This run uses the IHP SG13G2 PDK with a modified .lib file. The gates' delay, capacitance and power values were changed, so the results differ from those of the original IHP SG13G2. The other PDK files (.lef, .gds, wire RC) are unchanged.

<file path="config.mk">
export PLATFORM = ihp-sg13g2
export DESIGN_NAME = time_counter
export DESIGN_NICKNAME = d
export VERILOG_FILES = /design/src/rtl/time_pkg.sv /design/src/rtl/mod_counter.sv /design/src/rtl/time_counter.sv
export SDC_FILE = /design/constraint.sdc
export NUM_CORES = 1
export LEC_CHECK = 0
export BUFFER_PORTS_ARGS = -buffer_cell sg13g2_buf_2
export CORE_MARGIN = 17
export CORE_UTILIZATION = 37
export CTS_CLUSTER_DIAMETER = 80
export DETAILED_ROUTE_END_ITERATION = 10
export GPL_TIMING_DRIVEN = 0
export LIB_FILES = /design/modified/sg13g2_stdcell_typ_1p20V_25C.lib
export PLACE_DENSITY = 0.52
export SLEW_MARGIN = 20
export SYNTH_ARGS = -nofsm -noshare
export SYNTH_HDL_FRONTEND = slang
export SYNTH_SLANG_ARGS = --single-unit
export TNS_END_PERCENT = 100
</file>
<file path="constraint.sdc">
create_clock -name clk -period 2.94 [get_ports clk]
set_clock_uncertainty 0.05 [all_clocks]
set_input_delay 0.147 -clock clk [delete_from_list [all_inputs] [get_ports clk]]
set_output_delay 0.147 -clock clk [all_outputs]
set_load 0.03 [all_outputs]
</file>
<file path="src/rtl/time_pkg.sv">
// -----------------------------------------------------------------------------
// time_pkg
// Shared constants, the operating-mode enum and the 12 h display formatter for
// the timekeeping datapath (time_counter and its mod_counter digits).
// -----------------------------------------------------------------------------
package time_pkg;

  localparam int HOURS_MAX = 23;
  localparam int MINS_MAX  = 59;
  localparam int SECS_MAX  = 59;
  localparam int HOUR_W    = 5;
  localparam int MIN_W     = 6;
  localparam int SEC_W     = 6;

  // Effective operating mode seen by the datapath. Run wins over both set
  // modes, and hour-set wins over minute-set.
  typedef enum logic [1:0] {
    MODE_IDLE = 2'd0,
    MODE_RUN  = 2'd1,
    MODE_HSET = 2'd2,
    MODE_MSET = 2'd3
  } mode_e;

  function automatic mode_e decode_mode(input logic clockon,
                                        input logic hset,
                                        input logic mset);
    mode_e m;
    if (clockon)   m = MODE_RUN;
    else if (hset) m = MODE_HSET;
    else if (mset) m = MODE_MSET;
    else           m = MODE_IDLE;
    return m;
  endfunction

  // Returns {pm, disp_hour} for the 12 h display: 0 and 12 show as 12,
  // afternoon hours drop by 12, morning hours pass through.
  function automatic logic [HOUR_W:0] fmt_12h(input logic [HOUR_W-1:0] hour);
    logic              pm;
    logic [HOUR_W-1:0] disp;
    pm = (hour >= HOUR_W'(12));
    if (hour == HOUR_W'(0) || hour == HOUR_W'(12)) disp = HOUR_W'(12);
    else if (hour > HOUR_W'(12))                   disp = hour - HOUR_W'(12);
    else                                           disp = hour;
    return {pm, disp};
  endfunction

endpackage

</file>
<file path="src/rtl/mod_counter.sv">
// -----------------------------------------------------------------------------
// mod_counter
// One wrapping digit of the time-of-day register (seconds, minutes or hours).
// Counts 0..MAX, wrapping MAX -> 0 by compare-and-reset.
//
// Ports
//   clk    in   system clock, rising edge
//   rst_n  in   asynchronous active-low reset, clears q
//   en     in   advance by one this cycle
//   clr    in   synchronous clear to 0 (wins over en)
//   q      out  registered count
//   carry  out  en while q==MAX, i.e. this advance wraps the digit
// -----------------------------------------------------------------------------
module mod_counter #(
  parameter int MAX = 59,
  parameter int W   = 6
) (
  input  logic         clk,
  input  logic         rst_n,
  input  logic         en,
  input  logic         clr,
  output logic [W-1:0] q,
  output logic         carry
);

  logic [W-1:0] q_q, q_d;
  logic         at_max;

  assign at_max = (q_q == W'(MAX));
  assign carry  = en & at_max;
  assign q      = q_q;

  // NOTE: every variable assigned in always_comb gets a default first, so no
  // path leaves it unassigned and no latch is inferred.
  always_comb begin
    q_d = q_q;
    if (clr)         q_d = '0;
    else if (en)     q_d = at_max ? '0 : q_q + W'(1);
  end

  // NOTE: state registers use non-blocking assignments so every flop samples
  // the pre-edge values, independent of statement order.
  always_ff @(posedge clk or negedge rst_n) begin
    if (!rst_n) q_q <= '0;
    else        q_q <= q_d;
  end

endmodule

</file>
<file path="src/rtl/time_counter.sv">
// -----------------------------------------------------------------------------
// time_counter
// Hours:minutes:seconds timekeeping datapath downstream of the clock/calendar
// mode FSM. A prescaler divides clk down to a one-per-second tick while
// clockon=1; in set mode (clockon=0) a rising edge of inc bumps the hour
// (hset) or the minute (mset, clearing seconds) without carry. A registered
// day_tick pulses for the first cycle the outputs read 00:00:00 after a
// natural midnight rollover. The display hour is formatted combinationally
// for 12 h or 24 h mode.
//
// Build option
//   AUTOREPEAT_EN  when defined, a held inc keeps incrementing: after
//                  REPEAT_DLY prescaler periods (REPEAT_DLY*TICK_DIV cycles,
//                  counted from the press) one further increment every
//                  REPEAT_PER cycles. When undefined no repeat logic exists.
//
// Ports
//   clk        in   system clock, rising edge
//   reset      in   asynchronous active-low reset
//   clockon    in   run enable; time advances only when 1
//   hset       in   hour-set mode
//   mset       in   minute-set mode
//   inc        in   debounced increment button (level)
//   h1224      in   display format, 1 = 12 h, 0 = 24 h
//   hour       out  registered hours 0..23
//   minute     out  registered minutes 0..59
//   second     out  registered seconds 0..59
//   disp_hour  out  formatted hour for the display mux
//   pm         out  PM indicator (12 h mode only)
//   day_tick   out  one-cycle pulse after midnight rollover
// -----------------------------------------------------------------------------
module time_counter
  import time_pkg::*;
#(
  parameter int TICK_DIV   = 50000000,
  parameter int REPEAT_DLY = 2,
  parameter int REPEAT_PER = 8
) (
  input  logic              clk,
  input  logic              reset,
  input  logic              clockon,
  input  logic              hset,
  input  logic              mset,
  input  logic              inc,
  input  logic              h1224,
  output logic [HOUR_W-1:0] hour,
  output logic [MIN_W-1:0]  minute,
  output logic [SEC_W-1:0]  second,
  output logic [HOUR_W-1:0] disp_hour,
  output logic              pm,
  output logic              day_tick
);

  if (TICK_DIV < 2 || REPEAT_DLY < 1 || REPEAT_PER < 1) begin : g_cfg_check
    $error("time_counter: TICK_DIV must be >= 2, REPEAT_DLY and REPEAT_PER >= 1");
  end

  localparam int PRE_W = $clog2(TICK_DIV);

  mode_e mode;
  logic  run_mode;
  logic  set_mode;

  assign mode     = decode_mode(clockon, hset, mset);
  assign run_mode = (mode == MODE_RUN);
  assign set_mode = (mode == MODE_HSET) || (mode == MODE_MSET);

  // ---------------------------------------------------------------------------
  // Seconds prescaler: free-counts while running, parked at 0 otherwise, so
  // the first tick always lands TICK_DIV cycles after clockon rises.
  // ---------------------------------------------------------------------------
  logic [PRE_W-1:0] presc_q, presc_d;
  logic             sec_tick;

  assign sec_tick = run_mode && (presc_q == PRE_W'(TICK_DIV - 1));

  always_comb begin
    presc_d = '0;
    if (run_mode && !sec_tick) presc_d = presc_q + PRE_W'(1);
  end

  // ---------------------------------------------------------------------------
  // Increment events: rising edge of inc, plus auto-repeat when built in.
  // ---------------------------------------------------------------------------
  logic inc_q;
  logic inc_rise;
  logic inc_evt;

  assign inc_rise = inc & ~inc_q;

`ifdef AUTOREPEAT_EN
  // rep_cnt_q counts cycles since the press while inc stays high in one set
  // mode. It fires at REP_FIRE, then reloads to REP_HOLD so each further
  // pulse comes REPEAT_PER cycles later.
  localparam int REP_HOLD = REPEAT_DLY * TICK_DIV;
  localparam int REP_FIRE = REP_HOLD + REPEAT_PER;
  localparam int REP_W    = $clog2(REP_FIRE + 1);

  logic [REP_W-1:0] rep_cnt_q, rep_cnt_d;
  mode_e            mode_q;
  logic             rep_pulse;

  always_comb begin
    rep_cnt_d = rep_cnt_q;
    rep_pulse = 1'b0;
    if (!inc || !set_mode || (mode != mode_q)) begin
      rep_cnt_d = '0;
    end else if (rep_cnt_q == REP_W'(REP_FIRE)) begin
      rep_pulse = 1'b1;
      rep_cnt_d = REP_W'(REP_HOLD);
    end else begin
      rep_cnt_d = rep_cnt_q + REP_W'(1);
    end
  end

  always_ff @(posedge clk or negedge reset) begin
    if (!reset) begin
      rep_cnt_q <= '0;
      mode_q    <= MODE_IDLE;
    end else begin
      rep_cnt_q <= rep_cnt_d;
      mode_q    <= mode;
    end
  end

  assign inc_evt = inc_rise | rep_pulse;
`else
  assign inc_evt = inc_rise;
`endif

  logic hour_set;
  logic min_set;

  assign hour_set = (mode == MODE_HSET) && inc_evt;
  assign min_set  = (mode == MODE_MSET) && inc_evt;

  // ---------------------------------------------------------------------------
  // Time-of-day digits. Set-mode bumps drive en directly; carries into the
  // next digit and into day_tick are only honoured in run mode.
  // ---------------------------------------------------------------------------
  logic sec_carry;
  logic min_carry;
  logic hour_carry;

  mod_counter #(.MAX(SECS_MAX), .W(SEC_W)) u_sec (
    .clk   (clk),
    .rst_n (reset),
    .en    (sec_tick),
    .clr   (min_set),
    .q     (second),
    .carry (sec_carry)
  );

  mod_counter #(.MAX(MINS_MAX), .W(MIN_W)) u_min (
    .clk   (clk),
    .rst_n (reset),
    .en    (sec_carry | min_set),
    .clr   (1'b0),
    .q     (minute),
    .carry (min_carry)
  );

  mod_counter #(.MAX(HOURS_MAX), .W(HOUR_W)) u_hour (
    .clk   (clk),
    .rst_n (reset),
    .en    ((min_carry & run_mode) | hour_set),
    .clr   (1'b0),
    .q     (hour),
    .carry (hour_carry)
  );

  logic day_tick_q;

  always_ff @(posedge clk or negedge reset) begin
    if (!reset) begin
      presc_q    <= '0;
      inc_q      <= 1'b0;
      day_tick_q <= 1'b0;
    end else begin
      presc_q    <= presc_d;
      inc_q      <= inc;
      // Registered on the rollover edge, so it is high exactly while the
      // digits first read 00:00:00.
      day_tick_q <= hour_carry & run_mode;
    end
  end

  assign day_tick = day_tick_q;

  // ---------------------------------------------------------------------------
  // Display formatting from the registered hour.
  // ---------------------------------------------------------------------------
  logic [HOUR_W:0] fmt;

  assign fmt            = h1224 ? fmt_12h(hour) : {1'b0, hour};
  assign {pm, disp_hour} = fmt;

endmodule
</file>
<file path="ihp-sg13g2_excerpts/config.mk">
# Some lines of ihp-sg13g2/config.mk
# The design's config.mk overrides what is set with ?=.
export DONT_USE_CELLS += \
sg13g2_lgcp_1 \
sg13g2_sighold \
sg13g2_slgcp_1 \
sg13g2_dfrbp_2
export MIN_ROUTING_LAYER    ?= Metal2
export MAX_ROUTING_LAYER    ?= Metal5
</file>
<file path="ihp-sg13g2_excerpts/tech.lef">
# Some lines of ihp-sg13g2/lef/sg13g2_tech.lef
LAYER Metal1
  TYPE ROUTING ;
  DIRECTION HORIZONTAL ;
  PITCH 0.42 ;
  WIDTH 0.16 ;
END Metal1
LAYER Metal2
  TYPE ROUTING ;
  DIRECTION VERTICAL ;
  PITCH 0.48 ;
  WIDTH 0.20 ;
END Metal2
LAYER Metal3
  TYPE ROUTING ;
  DIRECTION HORIZONTAL ;
  PITCH 0.42 ;
  WIDTH 0.20 ;
END Metal3
LAYER Metal4
  TYPE ROUTING ;
  DIRECTION VERTICAL ;
  PITCH 0.48 ;
  WIDTH 0.20 ;
END Metal4
LAYER Metal5
  TYPE ROUTING ;
  DIRECTION HORIZONTAL ;
  PITCH 0.42 ;
  WIDTH 0.20 ;
END Metal5
# Some lines of ihp-sg13g2/lef/sg13g2_stdcell.lef
SITE CoreSite
  CLASS CORE ;
  SIZE 0.48 BY 3.78 ;
END CoreSite
</file>
<file path="ihp-sg13g2_excerpts/setRC.tcl">
# Some lines of ihp-sg13g2/setRC.tcl
# kohm/um and pF/um, for estimates until the routed wires are extracted.
set_layer_rc -layer Metal2 -resistance 2.53519E-03 -capacitance 1.69121E-04
set_layer_rc -layer Metal3 -resistance 1.54329E-03 -capacitance 1.82832E-04
set_layer_rc -layer Metal4 -resistance 6.31424E-04 -capacitance 1.66454E-04
set_layer_rc -layer Metal5 -resistance 6.84051E-04 -capacitance 8.57431E-05
set_wire_rc -signal -resistance 2.07259E-03 -capacitance 1.73072E-04
set_wire_rc -clock -resistance 2.48603E-03 -capacitance 1.44812E-04
</file>
<file path="ihp-sg13g2_excerpts/modified/cells.lib">
/* modified .lib: these are not the original PDK's values */
/* Excerpt of the modified library that the flow read. It holds, for a selection of cell families,
   the type with the most instances after synthesis. It also covers part of the worst setup path
   after synthesis. Some of that path's arcs have their delay table, with only the index points near
   the path's slews and loads. Where several tables fit an arc's edges, the slowest sets its delay;
   tables that set no delay on this path are left out. Further tables are examples, with their first
   few index points only. Everything else is left out. */
/* /design/modified/sg13g2_stdcell_typ_1p20V_25C.lib (modified) */
library (sg13g2_stdcell_typ_1p20V_25C) {
  delay_model : table_lookup;
  capacitive_load_unit (1,pf);
  leakage_power_unit : "1pW";
  time_unit : "1ns";
  voltage_unit : "1V";
  nom_voltage : 1.2;
  power_lut_template (POWER_7x7ds1) {
    variable_1 : input_transition_time;
    variable_2 : total_output_net_capacitance;
  }
  lu_table_template (TIMING_DELAY_7x7ds1) {
    variable_1 : input_net_transition;
    variable_2 : total_output_net_capacitance;
  }
  power_lut_template (passive_POWER_7x1ds1) {
    variable_1 : input_transition_time;
  }
  cell (sg13g2_a21oi_1) {
    area : 9.072;
    cell_leakage_power : 85.8578;
    pin (Y) {
      direction : "output";
      function : "!((A1*A2)+B1)";
      max_capacitance : 0.3;
      timing () {
        related_pin : "A1";
        timing_sense : negative_unate;
        timing_type : combinational;
        cell_rise (TIMING_DELAY_7x7ds1) {
          index_1 ("0.0186, 0.0966, 0.174");
          index_2 ("0.001, 0.0234");
          values ( \
            "0.0558231, 0.212657", \
            "0.0864509, 0.251283", \
            "0.103217, 0.283758" \
          );
        }
      }
    }
    pin (A1) {
      direction : "input";
      capacitance : 0.00331531;
    }
    pin (A2) {
      direction : "input";
      capacitance : 0.00335444;
    }
    pin (B1) {
      direction : "input";
      capacitance : 0.00316612;
    }
  }
  cell (sg13g2_and2_1) {
    area : 9.072;
    cell_leakage_power : 110.088;
    pin (X) {
      direction : "output";
      function : "(A*B)";
      max_capacitance : 0.3;
      timing () {
        related_pin : "A";
        timing_sense : positive_unate;
        timing_type : combinational;
        cell_rise (TIMING_DELAY_7x7ds1) {
          index_1 ("0.0186, 0.0966");
          index_2 ("0.001, 0.0234, 0.039");
          values ( \
            "0.0742532, 0.151292, 0.200239", \
            "0.110306, 0.188434, 0.237297" \
          );
        }
      }
    }
    pin (A) {
      direction : "input";
      capacitance : 0.00272054;
    }
    pin (B) {
      direction : "input";
      capacitance : 0.00271365;
    }
  }
  cell (sg13g2_buf_1) {
    area : 7.2576;
    cell_leakage_power : 111.42;
    pin (X) {
      direction : "output";
      function : "A";
      max_capacitance : 0.3;
    }
    pin (A) {
      direction : "input";
      capacitance : 0.00167491;
    }
  }
  cell (sg13g2_buf_2) {
    area : 9.072;
    pin (X) {
      direction : "output";
      function : "A";
      max_capacitance : 0.6;
      timing () {
        related_pin : "A";
        timing_sense : positive_unate;
        timing_type : combinational;
        cell_fall (TIMING_DELAY_7x7ds1) {
          index_1 ("0.0186, 0.0966");
          index_2 ("0.001, 0.0468");
          values ( \
            "0.0494486, 0.0992801", \
            "0.0788362, 0.129721" \
          );
        }
      }
    }
    pin (A) {
      direction : "input";
      capacitance : 0.00193825;
    }
  }
  cell (sg13g2_dfrbpq_1) {
    area : 48.9888;
    cell_leakage_power : 275.679;
    pin (Q) {
      direction : "output";
      function : "IQ";
      max_capacitance : 0.3;
      timing () {
        related_pin : "CLK";
        timing_sense : non_unate;
        timing_type : rising_edge;
        cell_rise (TIMING_DELAY_7x7ds1) {
          index_1 ("0.0186, 0.0966");
          index_2 ("0.001, 0.0234, 0.039");
          values ( \
            "0.176633, 0.250358, 0.299305", \
            "0.219088, 0.293463, 0.342541" \
          );
        }
      }
    }
    pin (CLK) {
      direction : "input";
      capacitance : 0.00224344;
      internal_power () {
        rise_power (passive_POWER_7x1ds1) {
          index_1 ("0.0186, 0.0966");
          values ( \
            "0.0108259, 0.0104473" \
          );
        }
      }
    }
    pin (D) {
      direction : "input";
      capacitance : 0.00114989;
    }
    pin (RESET_B) {
      direction : "input";
      capacitance : 0.00412019;
    }
    ff (IQ,IQN) {
      clear : "RESET_B'";
      clocked_on : "CLK";
      next_state : "D";
    }
  }
  cell (sg13g2_inv_1) {
    area : 5.4432;
    cell_leakage_power : 52.2927;
    pin (Y) {
      direction : "output";
      function : "!(A)";
      max_capacitance : 0.3;
      timing () {
        related_pin : "A";
        timing_sense : negative_unate;
        timing_type : combinational;
        cell_rise (TIMING_DELAY_7x7ds1) {
          index_1 ("0.0186, 0.0966, 0.174");
          index_2 ("0.001, 0.0234");
          values ( \
            "0.0207703, 0.0857459", \
            "0.0402317, 0.128653", \
            "0.0499539, 0.16264" \
          );
        }
      }
    }
    pin (A) {
      direction : "input";
      capacitance : 0.0025807;
    }
  }
  cell (sg13g2_mux2_1) {
    area : 18.144;
    cell_leakage_power : 192.144;
    pin (X) {
      direction : "output";
      function : "(!S*A0)+(S*A1)";
      max_capacitance : 0.3;
      timing () {
        related_pin : "S";
        timing_sense : negative_unate;
        timing_type : combinational;
        when : "(A0 * !A1)";
        cell_fall (TIMING_DELAY_7x7ds1) {
          index_1 ("0.0186, 0.0966, 0.174");
          index_2 ("0.001, 0.0234");
          values ( \
            "0.167714, 0.247668", \
            "0.20811, 0.287976", \
            "0.233852, 0.313575" \
          );
        }
      }
    }
    pin (A0) {
      direction : "input";
      capacitance : 0.00230786;
    }
    pin (A1) {
      direction : "input";
      capacitance : 0.00239423;
    }
    pin (S) {
      direction : "input";
      capacitance : 0.00419176;
    }
  }
  cell (sg13g2_nand2_1) {
    area : 7.2576;
    cell_leakage_power : 58.4968;
    pin (Y) {
      direction : "output";
      function : "!(A*B)";
      max_capacitance : 0.3;
    }
    pin (A) {
      direction : "input";
      capacitance : 0.00245304;
    }
    pin (B) {
      direction : "input";
      capacitance : 0.0025314;
    }
  }
  cell (sg13g2_nand4_1) {
    area : 10.8864;
    pin (Y) {
      direction : "output";
      function : "!(A*B*C*D)";
      max_capacitance : 0.3;
      timing () {
        related_pin : "B";
        timing_sense : negative_unate;
        timing_type : combinational;
        cell_fall (TIMING_DELAY_7x7ds1) {
          index_1 ("0.0186, 0.0966");
          index_2 ("0.001, 0.0234");
          values ( \
            "0.0648131, 0.22677", \
            "0.0883651, 0.255915" \
          );
        }
      }
    }
    pin (A) {
      direction : "input";
      capacitance : 0.00244038;
    }
    pin (B) {
      direction : "input";
      capacitance : 0.00255879;
    }
    pin (C) {
      direction : "input";
      capacitance : 0.00257471;
    }
    pin (D) {
      direction : "input";
      capacitance : 0.00254944;
    }
  }
  cell (sg13g2_nor2_1) {
    area : 7.2576;
    cell_leakage_power : 82.9235;
    pin (Y) {
      direction : "output";
      function : "!(A+B)";
      max_capacitance : 0.3;
      internal_power () {
        related_pin : "B";
        rise_power (POWER_7x7ds1) {
          index_1 ("0.0186, 0.0966, 0.174");
          index_2 ("0.001, 0.0234");
          values ( \
            "0.00279114, 0.00331319", \
            "0.0026869, 0.0029967", \
            "0.00287945, 0.00296906" \
          );
        }
      }
    }
    pin (A) {
      direction : "input";
      capacitance : 0.00340556;
    }
    pin (B) {
      direction : "input";
      capacitance : 0.00326935;
    }
  }
  cell (sg13g2_nor4_2) {
    area : 21.7728;
    pin (Y) {
      direction : "output";
      function : "!(A+B+C+D)";
      max_capacitance : 0.6;
      timing () {
        related_pin : "B";
        timing_sense : negative_unate;
        timing_type : combinational;
        cell_rise (TIMING_DELAY_7x7ds1) {
          index_1 ("0.174, 0.3294");
          index_2 ("0.001, 0.0468");
          values ( \
            "0.148284, 0.429142", \
            "0.171035, 0.469407" \
          );
        }
      }
    }
    pin (A) {
      direction : "input";
      capacitance : 0.00644995;
    }
    pin (B) {
      direction : "input";
      capacitance : 0.00640322;
    }
    pin (C) {
      direction : "input";
      capacitance : 0.00635271;
    }
    pin (D) {
      direction : "input";
      capacitance : 0.00619805;
    }
  }
  cell (sg13g2_o21ai_1) {
    area : 9.072;
    cell_leakage_power : 140.57;
    pin (Y) {
      direction : "output";
      function : "!((A1+A2)*B1)";
      max_capacitance : 0.3;
      timing () {
        related_pin : "A1";
        timing_sense : negative_unate;
        timing_type : combinational;
        cell_rise (TIMING_DELAY_7x7ds1) {
          index_1 ("0.0186, 0.0966");
          index_2 ("0.001, 0.0234");
          values ( \
            "0.0574837, 0.192319", \
            "0.0819995, 0.220188" \
          );
        }
      }
    }
    pin (A1) {
      direction : "input";
      capacitance : 0.00296696;
    }
    pin (A2) {
      direction : "input";
      capacitance : 0.00293973;
    }
    pin (B1) {
      direction : "input";
      capacitance : 0.00282447;
    }
  }
  cell (sg13g2_or4_1) {
    area : 14.5152;
    cell_leakage_power : 84.3941;
    pin (X) {
      direction : "output";
      function : "(A+B+C+D)";
      max_capacitance : 0.3;
      timing () {
        related_pin : "A";
        timing_sense : positive_unate;
        timing_type : combinational;
        cell_rise (TIMING_DELAY_7x7ds1) {
          index_1 ("0.0186, 0.0966");
          index_2 ("0.001, 0.0234, 0.039");
          values ( \
            "0.052689, 0.107009, 0.141473", \
            "0.0862914, 0.140492, 0.174968" \
          );
        }
      }
    }
    pin (A) {
      direction : "input";
      capacitance : 0.00282076;
    }
    pin (B) {
      direction : "input";
      capacitance : 0.00272189;
    }
    pin (C) {
      direction : "input";
      capacitance : 0.00268619;
    }
    pin (D) {
      direction : "input";
      capacitance : 0.0025967;
    }
  }
  cell (sg13g2_xnor2_1) {
    area : 14.5152;
    cell_leakage_power : 183.081;
    pin (Y) {
      direction : "output";
      function : "!(A^B)";
      max_capacitance : 0.3;
      timing () {
        related_pin : "A";
        timing_sense : non_unate;
        timing_type : combinational;
        cell_rise (TIMING_DELAY_7x7ds1) {
          index_1 ("0.0186, 0.0966, 0.174");
          index_2 ("0.001, 0.0234, 0.039");
          values ( \
            "0.0440608, 0.150996, 0.223841", \
            "0.0663696, 0.177052, 0.250192", \
            "0.0802282, 0.199557, 0.273329" \
          );
        }
      }
      internal_power () {
        related_pin : "B";
        rise_power (POWER_7x7ds1) {
          index_1 ("0.0186, 0.0966");
          index_2 ("0.001, 0.0234, 0.039");
          values ( \
            "0.0100229, 0.00998122, 0.00975382", \
            "0.00959801, 0.00979665, 0.00974838" \
          );
        }
      }
    }
    pin (A) {
      direction : "input";
      capacitance : 0.00624019;
    }
    pin (B) {
      direction : "input";
      capacitance : 0.00564802;
    }
  }
}
</file>
The following results are with the modified .lib, not the original.
# [Word-level counts from Yosys, hierarchy flattened]
# Index checks and enable logic that the tools add are counted.
[word_totals] register_bits=45 input_bits=7 word_cells=50
[op_classes] addsub=5 magnitude_cmp=2 n_eq_ne=8 mux=12 bitwise_logic=9 reduce_logical=8
[ops] cell="6-bit two-way mux" count=5
[ops] cell="26-bit by 1-bit adder with 26-bit output (second input constant)" count=1
[ops] cell="26-bit == test (second input constant)" count=1
[ops] cell="26-bit two-way mux" count=1
[ops] cell="5-bit two-way mux" count=3
[ops] cell="6-bit by 1-bit adder with 6-bit output (second input constant)" count=2
[ops] cell="6-bit == test (second input constant)" count=2
[ops] cell="1-bit bitwise AND" count=6
[ops] cell="2-bit two-way mux" count=3
[ops] cell="5-bit by 1-bit adder with 5-bit output (second input constant)" count=1
[ops] cell="5-bit by 4-bit == test with 1-bit output (second input constant)" count=1
[ops] cell="5-bit == test (second input constant)" count=1
[ops] cell="5-bit by 4-bit >= comparator with 1-bit output (second input constant)" count=1
[ops] cell="5-bit by 4-bit greater-than comparator with 1-bit output (second input constant)" count=1
[ops] cell="5-bit logical NOT" count=1
[ops] cell="5-bit by 4-bit subtractor with 5-bit output (second input constant)" count=1
[ops] cell="2-bit == test (second input constant)" count=2
[ops] cell="1-bit logical AND" count=4
[ops] cell="2-bit by 1-bit == test with 1-bit output (second input constant)" count=1
[ops] cell="1-bit bitwise OR" count=2
[ops] cell="2-bit nonzero test" count=1
[ops] cell="1-bit logical NOT" count=1
[ops] cell="1-bit logical OR" count=1
[ops] cell="1-bit inverter" count=1

# [Logic depth before layout (Yosys ltp)]
[logic_depth] depth_word=12 ltp_mapped=8 mapped_depth_nobuf=5

# [By module]
# A second synthesis with hierarchy kept.
[hier_totals] cells_unflattened=267 hier_area_um2=4479.7
[by_module_without_submodules] mod="time_counter" instances=1 cells_per_inst=179 area_per_inst_um2=2893.9 seq_area_each_um2=1371.7
[by_module_without_submodules] mod="mod_counter at u_min ..." instances=2 cells_per_inst=33 area_per_inst_um2=587.9 seq_area_each_um2=293.9
[by_module_without_submodules] mod="mod_counter at u_hour" instances=1 cells_per_inst=22 area_per_inst_um2=410.1 seq_area_each_um2=244.9

# [Worst setup path before layout]
# Ideal clock, no wire load.
[synth_path] kind="flip-flop to flip-flop" start="register presc_q[0]" end="register u_min.q_q[2], in the netlist u_min.q[2]" arrival_time_ps=1182 required_time_ps=2750 path_slack_ps=1567 stages_incl_launch_ff=7 synth_period_minus_slack_ps=1373 path_cell_list="dfrbpq_1 -> nand4_1 -> nor4_2 -> nand4_1 -> buf_2 -> a21oi_1 -> mux2_1"
[synth_between] elab_chain_cells=4
[synth_lines] element="from (decl)" line="time_counter.sv:72" text="logic [PRE_W-1:0] presc_q, presc_d;"
[synth_lines] element="from (signal assigned)" line="time_counter.sv:180" text="presc_q <= presc_d;"
[synth_lines] element="26-bit == test" line="time_counter.sv:75" text="assign sec_tick = run_mode && (presc_q == PRE_W'(TICK_DIV - 1));"
[synth_lines] element="1-bit logical AND" line="time_counter.sv:75"
[synth_lines] element="1-bit bitwise AND" line="mod_counter.sv:30" text="assign carry = en & at_max;"
[synth_lines] element="1-bit bitwise OR" line="time_counter.sv:157" text=".en (sec_carry | min_set),"
[synth_lines] element="to (signal assigned)" line="mod_counter.sv:45" text="else q_q <= q_d;"
[synth_lines] element="to (decl)" line="mod_counter.sv:26" text="logic [W-1:0] q_q, q_d;"
# Every way passes these cells.
# A chain may end at the register's enable or synchronous reset.

# [Worst setup path after layout]
[layout_path] start="register presc_q[0]" end="register presc_q[15]"
[layout_between] elab_chain_cells=5 word_cells_on_any_way=6 cone_classes="add/sub: 1; eq/ne: 1; mux: 1; reduce/logical: 3"
[layout_lines] element="branches (longest 4 deep; another with 26-bit by 1-bit adder with 26-bit output)"
[layout_lines] element="26-bit two-way mux (*)" line="time_counter.sv:79" text="if (run_mode && !sec_tick) presc_d = presc_q + PRE_W'(1);"
[layout_lines] element="net presc_d[15]" line="time_counter.sv:72"
# Mark *: on every way through the listed nets, which the timed path passes.

# [Use of the excerpt's cells after synthesis]
[synth_cells_by_type] cell="dfrbpq_1" count=45 total_area_um2=2204.5
[synth_cells_by_type] cell="nor2_1" count=42 total_area_um2=304.8
[synth_cells_by_type] cell="xnor2_1" count=24 total_area_um2=348.4
[synth_cells_by_type] cell="inv_1" count=20 total_area_um2=108.9
[synth_cells_by_type] cell="nand2_1" count=17 total_area_um2=123.4
[synth_cells_by_type] cell="a21oi_1" count=16 total_area_um2=145.2
[synth_cells_by_type] cell="nand4_1" count=13 total_area_um2=141.5
[synth_cells_by_type] cell="buf_1" count=10 total_area_um2=72.6
[synth_cells_by_type] cell="o21ai_1" count=9 total_area_um2=81.6
[synth_cells_by_type] cell="mux2_1" count=5 total_area_um2=90.7
[synth_cells_by_type] cell="and2_1" count=5 total_area_um2=45.4
[synth_cells_by_type] cell="or4_1" count=4 total_area_um2=58.1
[synth_cells_by_type] cell="buf_2" count=4 total_area_um2=36.3
[synth_cells_by_type] cell="nor4_2" count=3 total_area_um2=65.3
[synth_cells_by_type] cell="other types (18)" count=63 total_area_um2=729.3
[synth_cells_by_type] cell="total" count=280 total_area_um2=4555.9

# [Slew, load and delay along the worst setup path after synthesis]
# Ideal clock, no wire load.
[synth_path_start] kind="flip-flop to flip-flop" launch_clk_at_ns=0.0000
[synth_path_arcs] cell="dfrbpq_1" arc="CLK -> Q" edges="rise -> rise" input_transition_ns=0.0000 fanout=5 load_pF=0.0170 arc_delay_ns=0.2190
[synth_path_arcs] cell="nand4_1" arc="B -> Y" edges="rise -> fall" input_transition_ns=0.0886 fanout=5 load_pF=0.0210 arc_delay_ns=0.2349
[synth_path_arcs] cell="nor4_2" arc="B -> Y" edges="fall -> rise" input_transition_ns=0.2365 fanout=4 load_pF=0.0108 arc_delay_ns=0.2188
[synth_path_arcs] cell="nand4_1" arc="C -> Y" edges="rise -> fall" input_transition_ns=0.1652 fanout=1 load_pF=0.0019 arc_delay_ns=0.1168
[synth_path_arcs] cell="buf_2" arc="A -> X" edges="fall -> fall" input_transition_ns=0.0908 fanout=8 load_pF=0.0248 arc_delay_ns=0.1031
[synth_path_arcs] cell="a21oi_1" arc="A1 -> Y" edges="fall -> rise" input_transition_ns=0.0420 fanout=1 load_pF=0.0042 arc_delay_ns=0.0880
[synth_path_arcs] cell="mux2_1" arc="S -> X" edges="rise -> fall" input_transition_ns=0.0832 fanout=1 load_pF=0.0012 arc_delay_ns=0.2017
[synth_capture] arrival_time_ns=1.1822 required_time_ns=2.7496 path_slack_ns=1.5674

The following results are with the modified .lib, not the original.
==> flow_summary.yaml <==
placed_design:
  gp_congestion: 0.468
  hpwl_um: 5920
  io_buffer_count: 29
critical_path:
  start_kind: "register"
  worstReg2RegEnd: "presc_q[15]"
  rrSetupSlack_ns: 1.14
  crit_fanout: 8
  cp_cell_sequence: "nand4_1, nor2_1, and4_2, nand2b_1, buf_8, buf_8, buf_1, nor2_1"
  crit_slowest_cell: "and4_2"
  required_ns: 2.92
  worstPathArrival_ns: 1.79
  path_class: "register to register"
  max_stage_delay_ns: 0.32
  rr_worst_depth: 8
  critPathCaptureType: "register"
  r2r-start: "presc_q[0]"
global_routing:
  track_usage_pct: 5.50
  antenna_found_initial: 0
  grt_pass1_wl_um: 13200
  grt_pass1_vias: 2149
  grt_max_degree: 9
  grt_overflow: 0
clocking:
  root_buffer: "buf_4"
  path_clk_slew_ns: 0.04
  htreeDepth: 3
  cts_resized: 0
  cts_hold_buf: 0
  clkLatencyLatePin_ns: 0.17
  cts_setup_buffers: 0
  cts_buffer_depth: 2
  cts_tree: "built"
  cts_buffers: 9
  clkSinkCount: 45
cells_and_area:
  synthToLayoutAreaGrowth_pct: 11.1
  final_nets: 340
  drive_gt1_share_pct: 15.9
  diodes: 0
  fillers: 715
yosys:
  syn-cell-area_um2: 4560
  synthCells: 280
  synthXorXnorAreaFrac_pct: 9.24
  synth_top_area_share_pct: 48.4
  avgSynthCellArea_um2: 16.3
  synth_simple_gate_area_share_pct: 27.1
  ys_warn_count: 1
  synth_flop_cell: "dfrbpq_1"
  synth_compound_area_share_pct: 6.93
  synth_comb_area_leader: "simple AND/OR/NAND/NOR gates"
  ys_top_cells_by_area: "dfrbpq_1 48%, xnor2_1 7.6%, nor2_1 6.7%"
  post-synth-top-area-cell: "dfrbpq_1"
  synth_mux_area_share_pct: 1.99
  ys_ff_latch: 45
  seq_area_frac_synth_pct: 48.4
  synth_cell_types: 32
  syn_nets: 287
sta:
  slew_headroom_pct: 85.4
  fmax_mhz: 555
  hold_viol: 0
  min_period_ns: 1.80
  setup_viol: 0
  drv_fanout: 0
  maxSlewViolCount: 0
  fin_setup_tns_ns: 0
  worst_pin_slew_ns: 0.367
  grt_setup_unrepaired: "false"
  post-route-period-util_pct: 61.3
routing:
  wl_um: 7840
  via_per_inst: 5.96
  num_vias: 1990
  wl_metal4_um: 21
  metal3_length_um: 3640
  drc: 0
  drtPass1Iterations: 4
  initialDrtViolationCount: 134
  wl_metal2_um: 4180
  ant_nets: 0
  wire_per_inst_um: 23.5
power_and_ir_drop:
  p_leak_nw: 477
  clkPwrFrac_pct: 19.0
  switching_share_pct: 21.6
  p_switching_mw: 0.320
  seqPwrFrac_pct: 59.9
  power_density_nw_per_um2: 292
  p_total_mw: 1.48
  p_int_mw: 1.16
  peakVddDrop_uv: 3400
  combinationalPowerShare_pct: 21.1
floorplan:
  start_util_pct: 39.0
  taps: 0
  core_region_area_um2: 11700
  die_area_um2: 21000
  die-width_um: 145
  pin_count: 31
  dieHeight_um: 145
  rows: 28
hold_path:
  hold_path_depth: 1
  hold_end: "inc_q"
  hold_path.class: "input pin to register"
  hp-start: "inc"
run_status:
  status: "finished, final reports clean"
flow_run:
  max_cap_violations: 0
critical path, delay by kind of cell, from the launching register on:
kind	cells	cell delay, ns
buf+inv	3	0.28
flops	1	0.26
simple gates	5	1.08
state kept, by name, summed over array words and instances (netlist names):
name / flops
day_tick: 1
inc_q: 1
presc_q: 26
u_hour.q: 5
u_min.q: 6
u_sec.q: 6
metrics by stage:
stage / hold slack [ns] / setup WS [ns] / utilization, % / instance area (um^2) / cells
after floorplan: 0.133 / 1.57 / - / 4560 / 280
after global placement: 0.201 / 1.32 / 41.2 / 4820 / 309
after detailed placement: 0.203 / 1.14 / 42.0 / 4910 / 322
after CTS: 0.00465 / 1.13 / 43.3 / 5060 / 334
after global routing: 0.00147 / 0.991 / 43.3 / 5060 / 334
final: 0.0202 / 1.14 / 43.3 / 5060 / 334
worst max-delay path by stage:
stage	from	end	depth (start not counted)	slack, ns
floorplan	presc_q[0]	u_min.q[2]	6	1.57
global placement	presc_q[0]	day_tick	5	1.32
detailed placement	presc_q[0]	presc_q[15]	8	1.14
CTS	presc_q[0]	presc_q[15]	8	1.13
global route	presc_q[0]	presc_q[13]	8	0.99
finish	presc_q[0]	presc_q[15]	8	1.14
synthesized netlist by cell type (all sizes together), types with 8 or more instances:
cell type and n:
nor3 10, nor2 42, nand3 15, xnor2 24
nor4 8, inv 20, a21oi 18, o21ai 9
dfrbpq 45, nand4 13, nand2 17, buf 17
layer usage:
metal / vias up / global-route usage (%) / part of all wire (%)
Metal5: - / 0 / 0
Metal4: 0 / 0 / 0.27
Metal1: 1092 / - / -
Metal3: 6 / 9.10 / 46
Metal2: 892 / 13.4 / 53
cell families after synthesis:
logic type                after synthesis
AOI/OAI and AO/OA                      32
buffers and inverters                  37
and+or+nand+nor                       132
muxes                                   5
xor gates and xnor gates               29
DFF                                    45
final cells by class:
type                            count  area [um^2]  area share, %
Clock inverter                      3         16.3          0.323
Buffer                             17          180           3.55
Clock buffer                        9          131           2.58
Inverter                           20          109           2.15
Timing Repair Buffer               42          357           7.06
Sequential cell                    45         2200           43.6
Multi-Input combinational cell    198         2060           40.8
power by group through the flow:
stage                     Sequential (mW)  Clock, mW  Combinational [mW]
final                               0.886      0.280               0.312
after detailed placement            0.896          0               0.316
after CTS                           0.887      0.291               0.317
after global routing                0.891      0.316               0.343
after global placement              0.895          0               0.307
after floorplan                     0.929          0               0.174
cell usage in the layout (no fill, tap or decap), types with 4 or more instances in the layout:
cell type / Yosys / final
buf_1: 10 / 23
nand2b_1: 4 / 4
o21ai_1: 9 / 9
and2_1: 5 / 5
dfrbpq_1: 45 / 45
nand3_1: 15 / 15
nand4_1: 13 / 13
a21oi_1: 16 / 16
buf_2: 4 / 33
nand2_1: 17 / 17
or4_1: 4 / 4
nor4_1: 5 / 5
buf_4: 0 / 9
nor2_1: 42 / 42
nor3_1: 10 / 10
and3_1: 4 / 4
xnor2_1: 24 / 24
inv_1: 20 / 23
mux2_1: 5 / 5
xor2_1: 5 / 5
Note: power is estimated with default switching activity, not from simulation.
